## src/rtl/pipe_register.sv

```systemverilog
// Elastic pipeline register: DEPTH skid stages, one word/cycle, registered ready path.
// Latency DEPTH cycles; in_ready depends only on stage-0 skid state, never on out_ready.
module pipe_register #(
  parameter int WIDTH = 64,
  parameter int DEPTH = 1,
  parameter logic [WIDTH-1:0] RESET_VALUE = '0,
  localparam int LW = $clog2(2*DEPTH+1)
) (
  input  logic             clk,
  input  logic             rst,
  input  logic             flush,
  input  logic             in_valid,
  output logic             in_ready,
  input  logic [WIDTH-1:0] in_data,
  output logic             out_valid,
  input  logic             out_ready,
  output logic [WIDTH-1:0] out_data,
  output logic [LW-1:0]    level
);

  logic [DEPTH-1:0] main_v_q, main_v_d;
  logic [DEPTH-1:0] skid_v_q, skid_v_d;
  logic [WIDTH-1:0] main_d_q [DEPTH];
  logic [WIDTH-1:0] main_d_d [DEPTH];
  logic [WIDTH-1:0] skid_d_q [DEPTH];
  logic [WIDTH-1:0] skid_d_d [DEPTH];

  logic [DEPTH-1:0] up_v, up_rdy, dn_rdy, up_fire;
  logic [WIDTH-1:0] up_d [DEPTH];
  logic [LW-1:0]    level_q, level_d;
  logic             in_fire, out_fire;

  // Stage s takes its input from stage s-1 and sees stage s+1's skid as its ready.
  for (genvar s = 0; s < DEPTH; s++) begin : g_link
    if (s == 0) begin : g_head
      assign up_v[s]   = in_valid;
      assign up_d[s]   = in_data;
      assign up_rdy[s] = !skid_v_q[s] && !rst && !flush;
    end else begin : g_body
      assign up_v[s]   = main_v_q[s-1];
      assign up_d[s]   = main_d_q[s-1];
      assign up_rdy[s] = !skid_v_q[s];
    end
    if (s == DEPTH-1) begin : g_tail
      assign dn_rdy[s] = out_ready;
    end else begin : g_mid
      assign dn_rdy[s] = !skid_v_q[s+1];
    end
  end

  assign up_fire = up_v & up_rdy;

  always_comb begin
    main_v_d = main_v_q;
    skid_v_d = skid_v_q;
    main_d_d = main_d_q;
    skid_d_d = skid_d_q;
    for (int s = 0; s < DEPTH; s++) begin
      if (!main_v_q[s] || dn_rdy[s]) begin
        if (skid_v_q[s]) begin
          main_v_d[s] = 1'b1;
          main_d_d[s] = skid_d_q[s];
          skid_v_d[s] = 1'b0;
        end else if (up_fire[s]) begin
          main_v_d[s] = 1'b1;
          main_d_d[s] = up_d[s];
        end else begin
          main_v_d[s] = 1'b0;
        end
      end else if (up_fire[s]) begin
        skid_v_d[s] = 1'b1;
        skid_d_d[s] = up_d[s];
      end
    end
  end

  assign in_fire  = up_fire[0];
  assign out_fire = main_v_q[DEPTH-1] && out_ready;

  always_comb begin
    level_d = level_q;
    if (in_fire && !out_fire) begin
      level_d = level_q + LW'(1);
    end else if (!in_fire && out_fire) begin
      level_d = level_q - LW'(1);
    end
  end

  // Flush drops the valids but leaves the data registers untouched.
  always_ff @(posedge clk) begin
    if (rst) begin
      main_v_q <= '0;
      skid_v_q <= '0;
      level_q  <= '0;
      for (int s = 0; s < DEPTH; s++) begin
        main_d_q[s] <= RESET_VALUE;
        skid_d_q[s] <= RESET_VALUE;
      end
    end else if (flush) begin
      main_v_q <= '0;
      skid_v_q <= '0;
      level_q  <= '0;
    end else begin
      main_v_q <= main_v_d;
      skid_v_q <= skid_v_d;
      main_d_q <= main_d_d;
      skid_d_q <= skid_d_d;
      level_q  <= level_d;
    end
  end

  assign in_ready  = up_rdy[0];
  assign out_valid = main_v_q[DEPTH-1];
  assign out_data  = main_d_q[DEPTH-1];
  assign level     = level_q;

endmodule
```

## config.mk

```make
export PLATFORM = asap7
export DESIGN_NAME = pipe_register
export DESIGN_NICKNAME = d
export VERILOG_FILES = /design/src/rtl/pipe_register.sv
export SDC_FILE = /design/constraint.sdc
export NUM_CORES = 1
export LEC_CHECK = 0
export BUFFER_PORTS_ARGS = -buffer_cell BUFx4_ASAP7_75t_R
export CORE_AREA = 1 1 13.5 13.7
export CORNER = BC
export CTS_BUF_LIST = BUFx2_ASAP7_75t_R BUFx4_ASAP7_75t_R BUFx8_ASAP7_75t_R
export DETAILED_ROUTE_END_ITERATION = 10
export DIE_AREA = 0 0 14.5 14.7
export PLACE_DENSITY_LB_ADDON = 0.08
export SETUP_SLACK_MARGIN = 20.0
export SYNTH_ARGS = -nofsm -noshare
export SYNTH_HDL_FRONTEND = slang
export SYNTH_SLANG_ARGS = --single-unit
```

## constraint.sdc

```tcl
# times in ps, capacitances in fF
create_clock -name clk -period 240 [get_ports clk]
set_input_delay 48 -clock clk [delete_from_list [all_inputs] [get_ports clk]]
set_output_delay 48 -clock clk [all_outputs]
set_load 2 [all_outputs]
```

**Word level (Yosys, flattened, before mapping)**

Index checks and enable logic that the tools add are counted.

- Bitwise gates (word level): 3
- Reduce and logical (&&, ||, !) cells: 18
- Multiplexer cells: 6
- Add/sub/neg operators: 2

Operators by type and width:

| kind | number |
|---|---|
| $mux W64 | 2 |
| $logic_not A1 Y1 | 6 |
| $reduce_and A3 Y1 | 2 |
| $logic_and A1 B1 Y1 | 5 |
| $mux W2 | 2 |
| $reduce_bool A2 Y1 | 2 |
| $reduce_or A3 Y1 | 1 |
| $add A2 B1 Y2 const B | 1 |
| $mux W1 | 2 |
| $not A1 Y1 | 2 |
| $reduce_or A2 Y1 | 1 |
| $sub A2 B1 Y2 const B | 1 |
| $and A1 B1 Y1 | 1 |
| $logic_or A1 B1 Y1 | 1 |

- Logic and storage cells: 34
- Output and inout port bits: 68
- Bits of input ports: 69
- Bits in registers: 132

**Logic depth before layout (Yosys ltp)**

Gate-level depths: netlist (run 1).

- Word-level depth: 8
- Gate-level depth with buffers: 7
- Depth with buffers taken out: 4

**Worst setup path after synthesis (run 1)**

OpenSTA, ideal clock, no wires.

- Path kind: input to register
- From: input rst
- To: register skid_d_q[10] (netlist bit)
- Setup slack: 54.8 ps
- Path buffers: 2
- Required time: 224.8 ps
- Arrival: 170.0 ps
- Stages on the path: 6
- Cell sequence: OR2x2 > OR5x1 > BUFx6f > BUFx6f > NAND2x1 > OA211x2

- Word-level cells in the longest chain between the ends: 5

RTL lines:

| item | line | text |
|---|---|---|
| start, declared | 10 | `input logic rst,` |
| $logic_not A1 Y1 | 38 | `assign up_rdy[s] = !skid_v_q[s] && !rst && !flush;` |
| $logic_and A1 B1 Y1 (2 in a row) | 38 |  |
| $and A1 B1 Y1 | 51 | `assign up_fire = up_v & up_rdy;` |
| $reduce_and A3 Y1 (no source line) | n/a |  |
| end signal, assigned | 107 | `skid_d_q <= skid_d_d;` |
| end, declared | 25 | `logic [WIDTH-1:0] skid_d_q [DEPTH];` |

Parallel ways exist; a longest one is shown, timed or not.
A chain may end at the register's enable or synchronous reset.

**Worst setup path after layout (run 1)**

- From: register skid_v_q
- To: output in_ready

- Word-level cells in the longest chain between the ends: 3

RTL lines:

| item | line | text |
|---|---|---|
| start, declared | 22 | `logic [DEPTH-1:0] skid_v_q, skid_v_d;` |
| start signal, assigned | 105 | `skid_v_q <= skid_v_d;` |
| $logic_not A1 Y1 | 38 |  |
| $logic_and A1 B1 Y1 (2 in a row) | 38 |  |
| end, declared | 13 | `output logic in_ready,` |

Every way passes these cells.

==> results of run 1 <==
critical path, delay by kind of cell (launching register included):
kind                   cells  cell delay (ps)
DFF                        1               51
and+or+nand+nor            1               14
buffers and inverters      3               46
flip-flops by register name (all words and copies together), names as in the netlist:
signal / flops
level: 2
out_data: 64
out_valid: 1
skid_d_q: 64
skid_v_q: 1
report_power, final:
part           leakage [nW]  internal [W]  total (W)  switching (W)
combinational          52.8      0.000135   0.000238       0.000103
clock                  3.52      0.000377   0.000722       0.000346
sequential             21.8      0.000867   0.000878      0.0000103
total                  78.1       0.00138    0.00184       0.000459
layout make-up:
class	instances	area (µm²)
clock buffers	19	3.251
clock inverters	13	1.006
fillers	804	45.20
inverters	70	3.076
multi-input cells	405	40.12
flip-flops and latches	132	38.52
well taps	92	2.683
repair buffers	180	21.07
cells by family after synthesis:
family,after synthesis,synth area share
buf+inv,133,0.09870
xor+xnor,2,0.003706
flops,132,0.4447
simple gates,206,0.2087
compound gates,197,0.2442
Yosys cell counts:
library cell / instances / share of area
OAI21x1: 1 / 0.0013
AND4x1: 1 / 0.0012
AND3x1: 1 / 0.0010
OR3x1: 65 / 0.066
DFFHQNx1: 132 / 0.44
OA21x2: 2 / 0.0024
BUFx6f: 8 / 0.013
NAND2x1: 67 / 0.068
AOI211x1: 1 / 0.0020
BUFx2: 42 / 0.035
AND2x2: 2 / 0.0020
OR2x2: 2 / 0.0020
OR5x1: 1 / 0.0013
INVx1: 70 / 0.035
AO21x1: 64 / 0.065
OA211x2: 128 / 0.17
AOI21x1: 1 / 0.0013
BUFx4f: 4 / 0.0054
BUFx3: 9 / 0.0091
XNOR2x2: 2 / 0.0037
NOR2x1: 67 / 0.068
how the worst max path moves through the flow:
stage / from / end
floorplan: rst / skid_d_q[10]$_SDFFE_PP0P_
global route: skid_v_q$_SDFFE_PP0P_ / in_ready
detailed placement: rst / skid_d_q[17]$_SDFFE_PP0P_
global placement: rst / skid_d_q[8]$_SDFFE_PP0P_
finish: skid_v_q$_SDFFE_PP0P_ / in_ready
CTS: skid_v_q$_SDFFE_PP0P_ / skid_d_q[7]$_SDFFE_PP0P_
per-stage QoR:
step	total power [W]	std cells	hold slack, ps	instance area [µm²]
2_1_floorplan	0.001038	670	40.74	86.56
3_3_place_gp	0.001135	856	42.28	100.7
3_5_place_dp	0.001136	856	42.72	100.7
4_1_cts	0.001837	894	13.01	106.0
5_1_grt	0.001876	911	11.60	109.7
6_report	0.001838	911	15.10	109.7
layer usage:
layer / global-route usage / up-vias / routed length (µm)
M6: 0 / 0 / 0
M5: 0.04367 / 0 / 94
M4: 0.03294 / 98 / 173
M2: 0.2262 / 3502 / 693
M3: 0.2028 / 447 / 914
M7: 0 / - / 0
M1: - / 2557 / -
repair_timing:
action | CTS | global route
resized for setup | 0 | 29
cloned | 2 | 7
pin swaps | 0 | 3
endpoints found under the setup margin | 1 | 51
setup buffers | 4 | 10
==> summary.md, run 1 <==
| Metric | Value |
|---|---|
| Outcome | finished clean |
| Initial Utilization | 0.5587 |
| Worst-Margin Slew | 97.76 ps |
| Mapped Cells | 670 |
| Post-route ant nets | 0 |
| Worst EP arrival | 170 ps |
| Core box area | between 150 and 200 µm² |
| Relative slew slack | 0.6945 |
| Final Util | 0.7083 |
| Synth unique cells | 21 |
| DP Wirelength | 1178 µm |
| Clock skew | 3.386 ps |
| Total number of vias | 6,604 |
| Vias in the first global route | 6,065 |
| Die Wd | 14.50 µm |
| CTS tree | done |
| Largest net degree at the start of global routing | 63 |
| Placement Setup Slack | 18.66 ps |
| Hold worst-path end | level[1]$_SDFFE_PP0P_ |
| Fin crit share | 0.9102 |
| Hold Buf Count CTS | 0 |
| Leakage dissipation | 78.11 nW |
| Tightest Hold Check Type | primary input to flip-flop |
| Yosys warning count | 1 |
| Rows | 46 |
| Longest Clk Path Bufs | 2 |
| Peak supply drop | 0.005897 V |
| Post-Syn Area | 86.56 µm² |
| Tmin final | 218.4 ps |
| R2R Setup Slk | 22 ps |
| Reg2Reg Depth | 8 |
| Top Ports | 137 |
| Antenna diode count | 0 |
| Register bit total from synthesis | 132 |
| Syn_nets | 739 |
| Hold Startpoint | flush |
| Fin nets | 875 |
| Sequential element share of the synthesized area | 0.4447 |
| CTS Sinks | 132 |
| Number of detailed-route iterations in the first pass | 3 |
| GRT overflow | 0 |
| Critical Path Sink Type | output pin |
| Clock transition at path regs | 13 ps |
| Final Hold Vio Count | 0 |
| Vias per inst | 7.249 |
| Crit-path slowest cell | DFFHQNx3 |
| Power Density | 16,750 mW/mm² |
| Post-route setup slack | roughly 22 ps |
| Worst R2R End | skid_d_q[7]$_SDFFE_PP0P_ |
| Layout cell share with drive strength beyond 1 | 0.4396 |
| WP data required | between 150 and 200 ps |
| Worst-path maximum fanout | 2 |
| # DRC | 0 |
| Cts bufs inserted | 17 |
| RSZ-0062 raised after global routing | true |
| Max cap viols | 0 |
| Max Slew Vio Count | 0 |
| First-pass GRT wire length | 2842 µm |
| GRT Overall Usage | 0.1033 |
| Worst skew pair latency | 57 ps |
| CP dominant cell by count | BUFx6f |
| Cells on Worst Hold Path | 3 |
| Mean Syn Cell Area | between 0.1 and 0.15 µm² |
| Achievable Freq | 4578 MHz |
| Startpoint Class | flip-flop |
| Port bufs | 136 |
| Root Buffer | BUFx4 |
| Commonest non-fill, non-tap cell in the layout | BUFx4 |
| Crit path kind | flip-flop to output pin |
| Area Overhead vs Synth | 26.76% |
| Wire per inst | slightly above 2 µm |
| Most frequent cells in the layout | BUFx4, DFFHQNx1, OA211x2 |
| R2R Path Start | skid_v_q$_SDFFE_PP0P_ |
| Height of the die | between 10 and 15 µm |
| H-tree depth | 4 |
| Final setup vio count | 0 |
| Routed WL | 1877 µm |
| CP max stage delay | 51 ps |
| Setup TNS | 0 ps |
| Routability Congestion | 0.5341 |
| DR iter-0 viols | 213 |
| Die area | approximately 210 µm² |
| Crit-path cells | BUFx6f > BUFx24 > AND2x4 > BUFx6f |
(Power assumes the default switching activity.)
==> run 2: changes to the inputs <==
Settings changed: CORE_AREA 1 1 13.5 13.7 to 1 1 15 15.2, DIE_AREA 0 0 14.5 14.7 to 0 0 16 16.2.
==> summary.md, run 2 (synthesis gave the netlist of run 1 again) <==
| Metric | Value |
|---|---|
| Outcome | finished clean |
| WP data required | 192 ps (about the same) |
| Routed M2 length | 741 µm (+6.9%) |
| Startpoint Class | flip-flop |
| Routability Congestion | 0.5451 (+2.1%) |
| DP Wirelength | 1207 µm (+2.4%) |
| R2R Path Start | skid_v_q$_SDFFE_PP0P_ |
| Worst R2R End | skid_d_q[10]$_SDFFE_PP0P_ |
| Worst skew pair latency | 57 ps (about the same) |
| Crit path kind | flip-flop to output pin |
| M4 WL post-DR | 163 µm (-5.8%) |
| Top Ports | 137 (unchanged) |
| Most frequent cells in the layout | BUFx4, DFFHQNx1, OA211x2 |
| Reg2Reg Depth | 6 (-2) |
| Relative slew slack | 0.7565 (+0.06206) |
| Final Hold Vio Count | 0 (unchanged) |
| Longest Clk Path Bufs | 2 (unchanged) |
| Layout cell share with drive strength beyond 1 | 0.4128 (-0.02676) |
| Hold WS | 15.56 ps (+0.4541 ps) |
| Fin nets | 854 (-2.4%) |
| Die Wd | 16 µm (+10%) |
| Max cap viols | 0 (unchanged) |
| Achievable Freq | 4766 MHz (+4.1%) |
| Hold Startpoint | in_data[37] |
| Tmin final | 209.8 ps (-8.610 ps) |
| Critical Path Sink Type | output pin |
| Worst EP arrival | 162 ps (-9 ps) |
| Wire length on M3 | 830 µm (-9.2%) |
| Worst-path maximum fanout | 5 (+3) |
| Largest net degree at the start of global routing | 65 (+3.2%) |
| Vias per inst | 7.031 (-3.0%) |
| Max Slew Vio Count | 0 (unchanged) |
| Clock transition at path regs | 14 ps (about the same) |
| Wire per inst | 2.009 µm (-2.5%) |
| Power Density | 17,280 mW/mm² (+3.2%) |
| Worst-Margin Slew | 77.90 ps (-19.86 ps) |
| Total number of vias | 6,335 (-4.1%) |
| GRT Overall Usage | 0.08615 (-0.01717) |
| Root Buffer | BUFx4 |
| Rows | 52 (+13%) |
| Final setup vio count | 0 (unchanged) |
| Initial Utilization | 0.4425 (-0.1162) |
| Area Overhead vs Synth | 21.04% |
| Die area | 259.2 µm² (+22%) |
| CTS Sinks | 132 (unchanged) |
| DR iter-0 viols | 158 (-26%) |
| CTS tree | done |
| Leakage dissipation | 66.88 nW (-14%) |
| Number of detailed-route iterations in the first pass | 3 (unchanged) |
| R2R Setup Slk | 34 ps (+12 ps) |
| Fin crit share | 0.8743 (-0.03587) |
| Tightest Hold Check Type | primary input to flip-flop |
| Commonest non-fill, non-tap cell in the layout | BUFx4 |
| Height of the die | 16.20 µm (+10%) |
| RSZ-0062 raised after global routing | false |
| Post-route ant nets | 0 (unchanged) |
| H-tree depth | 4 (unchanged) |
| Vias in the first global route | 6,127 (+1.0%) |
| First-pass GRT wire length | 2944 µm (+3.6%) |
| GRT overflow | 0 (unchanged) |
| Clock skew | 3.299 ps (-0.08630 ps) |
| Fill cells | 1,077 (+34%) |
| Hold Buf Count CTS | 0 (unchanged) |
| Peak supply drop | 0.005410 V (-8.3%) |
| Hold worst-path end | skid_d_q[37]$_SDFFE_PP0P_ |
| Port bufs | 136 (unchanged) |
| Cts bufs inserted | 17 (unchanged) |
| Antenna diode count | 0 (unchanged) |
| Core box area | 195.6 µm² (+26%) |
| # DRC | 0 (unchanged) |
| Routed WL | 1810 µm (-3.6%) |
| Cells on Worst Hold Path | 2 (-1) |
| Setup TNS | 0 ps (unchanged) |
run 2: cell types whose count changed in the layout (fill, tap and decap cells not counted), sizes merged:
| cell | previous run | this run |
|---|---|---|
| BUF | 199 | 177 |
run 2: worst max-delay path by stage:
stage,startpoint,end,slack [ps],depth (start not counted)
finish,skid_v_q$_SDFFE_PP0P_,in_ready,30,3
global route,skid_v_q$_SDFFE_PP0P_,in_ready,22,3
CTS,skid_v_q$_SDFFE_PP0P_,in_ready,21,3
detailed placement,rst,skid_d_q[50]$_SDFFE_PP0P_,22,6
global placement,rst,skid_d_q[37]$_SDFFE_PP0P_,23,6
floorplan,rst,skid_d_q[10]$_SDFFE_PP0P_,55,6
run 2: what timing repair did:
item / 4_1_cts / 5_1_grt
resized for setup: 6 / 0
setup buffers: 1 / 3
gates cloned: 1 / 0
endpoints found under the setup margin: 1 / 1
run 2: critical path: stages, from the launching register on:
cell and delay (ps):
DFFHQNx3 54, BUFx12f 17, AND2x2 14, BUFx4 19
run 2: layer usage:
layer | share of wire | vias to the layer above | global-route usage
M7 | 0 | - | 0
M6 | 0 | 0 | 0
M2 | 0.41 | 3409 | 0.1947
M5 | 0.041 | 0 | 0.02765
M1 | - | 2514 | -
M4 | 0.090 | 87 | 0.03601
M3 | 0.46 | 325 | 0.1639
run 2: metrics by stage:
stage / power (W) / instances / setup WS, ps / util / area, µm²
final: 0.001811 / 901 / 30.17 / 0.5356 / 104.8
after global routing: 0.001859 / 901 / 22.11 / 0.5356 / 104.8
after CTS: 0.001823 / 898 / 21.19 / 0.5343 / 104.5
after detailed placement: 0.001136 / 865 / 22.14 / 0.5114 / 100.0
after global placement: 0.001135 / 865 / 22.85 / 0.5114 / 100.0
after floorplan: 0.001038 / 670 / 54.81 / - / 86.56
run 2: final cells by class:
class / instances / area (µm²) / area share
multi-input combinational: 405 / 39.54 / 0.3774
tap: 104 / 3.033 / 0.02895
inverter: 70 / 3.076 / 0.02936
timing repair buffer: 159 / 16.49 / 0.1574
sequential: 132 / 38.52 / 0.3677
clock buffer: 18 / 3.076 / 0.02936
clock inverter: 13 / 1.035 / 0.009880
run 2: power by group:
group,leakage (nW),internal (W),switching (W)
clock network,3.40,0.000359,0.000341
logic,41.7,0.000130,0.000102
registers,21.8,0.000867,0.00000993
total,66.9,0.00136,0.000454
==> run 3: changes to the inputs <==
Settings changed: CTS_BUF_LIST BUFx2_ASAP7_75t_R BUFx4_ASAP7_75t_R BUFx8_ASAP7_75t_R to default.
==> summary.md, run 3 (synthesis gave the netlist of run 1 again) <==
| Metric | Value |
|---|---|
| Tmin final | 218.6 ps (+8.804 ps) |
| Total power after layout | 0.002138 W (+18%) |
| Max cap viols | 0 (unchanged) |
| DP Wirelength | 1207 µm (unchanged) |
| Hold worst-path end | skid_d_q[37]$_SDFFE_PP0P_ |
| Layout cell share with drive strength beyond 1 | 0.4128 (unchanged) |
| Vias per inst | 6.997 (-0.49%) |
| Outcome | finished clean |
| Worst-path maximum fanout | 35 (+30) |
| Critical Path Sink Type | flip-flop |
| Initial Utilization | 0.4425 (unchanged) |
| Worst EP arrival | 271 ps (+109 ps) |
| Max Slew Vio Count | 0 (unchanged) |
| Clock skew | 3.575 ps (+0.2758 ps) |
| Routability Congestion | 0.5451 (unchanged) |
| R2R Setup Slk | 21 ps (-13 ps) |
| Setup TNS | 0 ps (unchanged) |
| Rows | 52 (unchanged) |
| Final setup vio count | 0 (unchanged) |
| Hold Buf Count CTS | 0 (unchanged) |
| Power Density | 20,010 mW/mm² (+16%) |
| Area Overhead vs Synth | 23.46% |
| Placed cell areas | 100.0 µm² (unchanged) |
| Port bufs | 136 (unchanged) |
| Startpoint Class | flip-flop |
| Worst R2R End | skid_d_q[20]$_SDFFE_PP0P_ |
| Routed WL | 1817 µm (+0.39%) |
| Relative slew slack | 0.7509 (-0.005607) |
| Longest Clk Path Bufs | 2 (unchanged) |
| Largest net degree at the start of global routing | 65 (unchanged) |
| Die area | 259.2 µm² (unchanged) |
| Number of detailed-route iterations in the first pass | 3 (unchanged) |
| Area taken by multi-input logic gates | 39.54 µm² (unchanged) |
| GRT overflow | 0 (unchanged) |
| RSZ-0062 raised after global routing | true |
| Post-route cell area | 106.9 µm² (+2.0%) |
| Commonest non-fill, non-tap cell in the layout | BUFx4 |
| Clock transition at path regs | 12 ps (about the same) |
| # DRC | 0 (unchanged) |
| Fill cells | 1,067 (-0.93%) |
| Root Buffer | BUFx4 |
| CTS Sinks | 132 (unchanged) |
| Antenna diode count | 0 (unchanged) |
| Final Util | 0.5464 (+0.01073) |
| Total number of vias | 6,304 (-0.49%) |
| Tightest Hold Check Type | primary input to flip-flop |
| Top Ports | 137 (unchanged) |
| Wire per inst | 2.017 µm (+0.39%) |
| First-pass GRT wire length | 2945 µm (about the same) |
| Cts bufs inserted | 17 (unchanged) |
| Worst-Margin Slew | 79.70 ps (+1.794 ps) |
| Reg2Reg Depth | 7 (+1) |
| Most frequent cells in the layout | BUFx4, DFFHQNx1, OA211x2 |
| Achievable Freq | 4574 MHz (-4.0%) |
| GRT Overall Usage | 0.08611 (about the same) |
| Die Wd | 16 µm (unchanged) |
| Final Hold Vio Count | 0 (unchanged) |
| Crit path kind | flip-flop to flip-flop |
| DR iter-0 viols | 140 (-11%) |
| Cells on Worst Hold Path | 2 (unchanged) |
| R2R Path Start | skid_v_q$_SDFFE_PP0P_ |
| Height of the die | 16.20 µm (unchanged) |
| H-tree depth | 4 (unchanged) |
| Sequential cell area | 38.52 µm² (unchanged) |
| WP data required | 292 ps (+100 ps) |
| Hold Startpoint | in_data[37] |
| Post-route ant nets | 0 (unchanged) |
| Core box area | 195.6 µm² (unchanged) |
| CTS tree | done |
| Fin crit share | 0.9110 (+0.03668) |
| Fin nets | 854 (unchanged) |
| Leakage dissipation | 69.58 nW (+4.0%) |
| Worst skew pair latency | 61 ps (+4 ps) |
| Peak supply drop | 0.006708 V (+24%) |
| Vias in the first global route | 6,134 (+0.11%) |
[run 3: cell count changes in the layout (fill, tap and decap cells not counted)]
| cell | before | now |
|---|---|---|
| BUFx4f | 0 | 1 |
| INVx4 | 3 | 0 |
| BUFx6f | 7 | 6 |
| BUFx8 | 17 | 0 |
| BUFx12f | 1 | 2 |
| INVx2 | 4 | 1 |
| BUFx24 | 0 | 3 |
| BUFx10 | 0 | 16 |
| BUFx12 | 0 | 3 |
[run 3: timing repair]
item                       4_1_cts  5_1_grt
resized for setup                6        2
cloned                           1        0
hold endpoints to repair         0        0
setup endpoints to repair        1       10
setup buffers                    2        2
[run 3: critical path, stage by stage, from the launching register on]
cell and delay (ps):
DFFHQNx3 50, BUFx3 17, BUFx3 17, INVx1 7, OR5x2 43, BUFx6f 25, NAND2x1 15, OA211x2 21
[run 3: metal layers]
layer	vias up	wire, µm	global-route usage
M1	2514	-	-
M2	3403	750	0.1949
M3	302	836	0.1639
M4	85	158	0.03690
M5	0	72	0.02624
M6	0	0	0
M7	-	0	0
[run 3: how the worst max path moves through the flow]
stage / from / endpoint / cells after the start
2_1_floorplan: rst / skid_d_q[10]$_SDFFE_PP0P_ / 6
3_3_place_gp: rst / skid_d_q[37]$_SDFFE_PP0P_ / 6
3_5_place_dp: rst / skid_d_q[50]$_SDFFE_PP0P_ / 6
4_1_cts: skid_v_q$_SDFFE_PP0P_ / in_ready / 3
5_1_grt: skid_v_q$_SDFFE_PP0P_ / skid_d_q[52]$_SDFFE_PP0P_ / 7
6_report: skid_v_q$_SDFFE_PP0P_ / skid_d_q[20]$_SDFFE_PP0P_ / 7
[run 3: cell type report]
class,count,area share
Tap cell,104,0.02838
Clock inverter,7,0.005593
Multi-Input combinational cell,405,0.3700
Clock buffer,24,0.05143
Sequential cell,132,0.3604
Timing Repair Buffer,159,0.1554
Inverter,70,0.02879
[run 3: power by group]
group	total, W	switching, W	internal, W
clock network	0.00103	0.000358	0.000670
logic	0.000233	0.000102	0.000130
registers	0.000878	0.00000993	0.000868
total	0.00214	0.000470	0.00167
[run 3: per-stage QoR]
stage	hold slack, ps	setup slack (ps)	std cells
2_1_floorplan	40.74	54.81	670
3_3_place_gp	42.91	22.85	865
3_5_place_dp	44.12	22.14	865
4_1_cts	10.11	20.54	899
5_1_grt	8.853	17.50	901
6_report	11.97	21.36	901
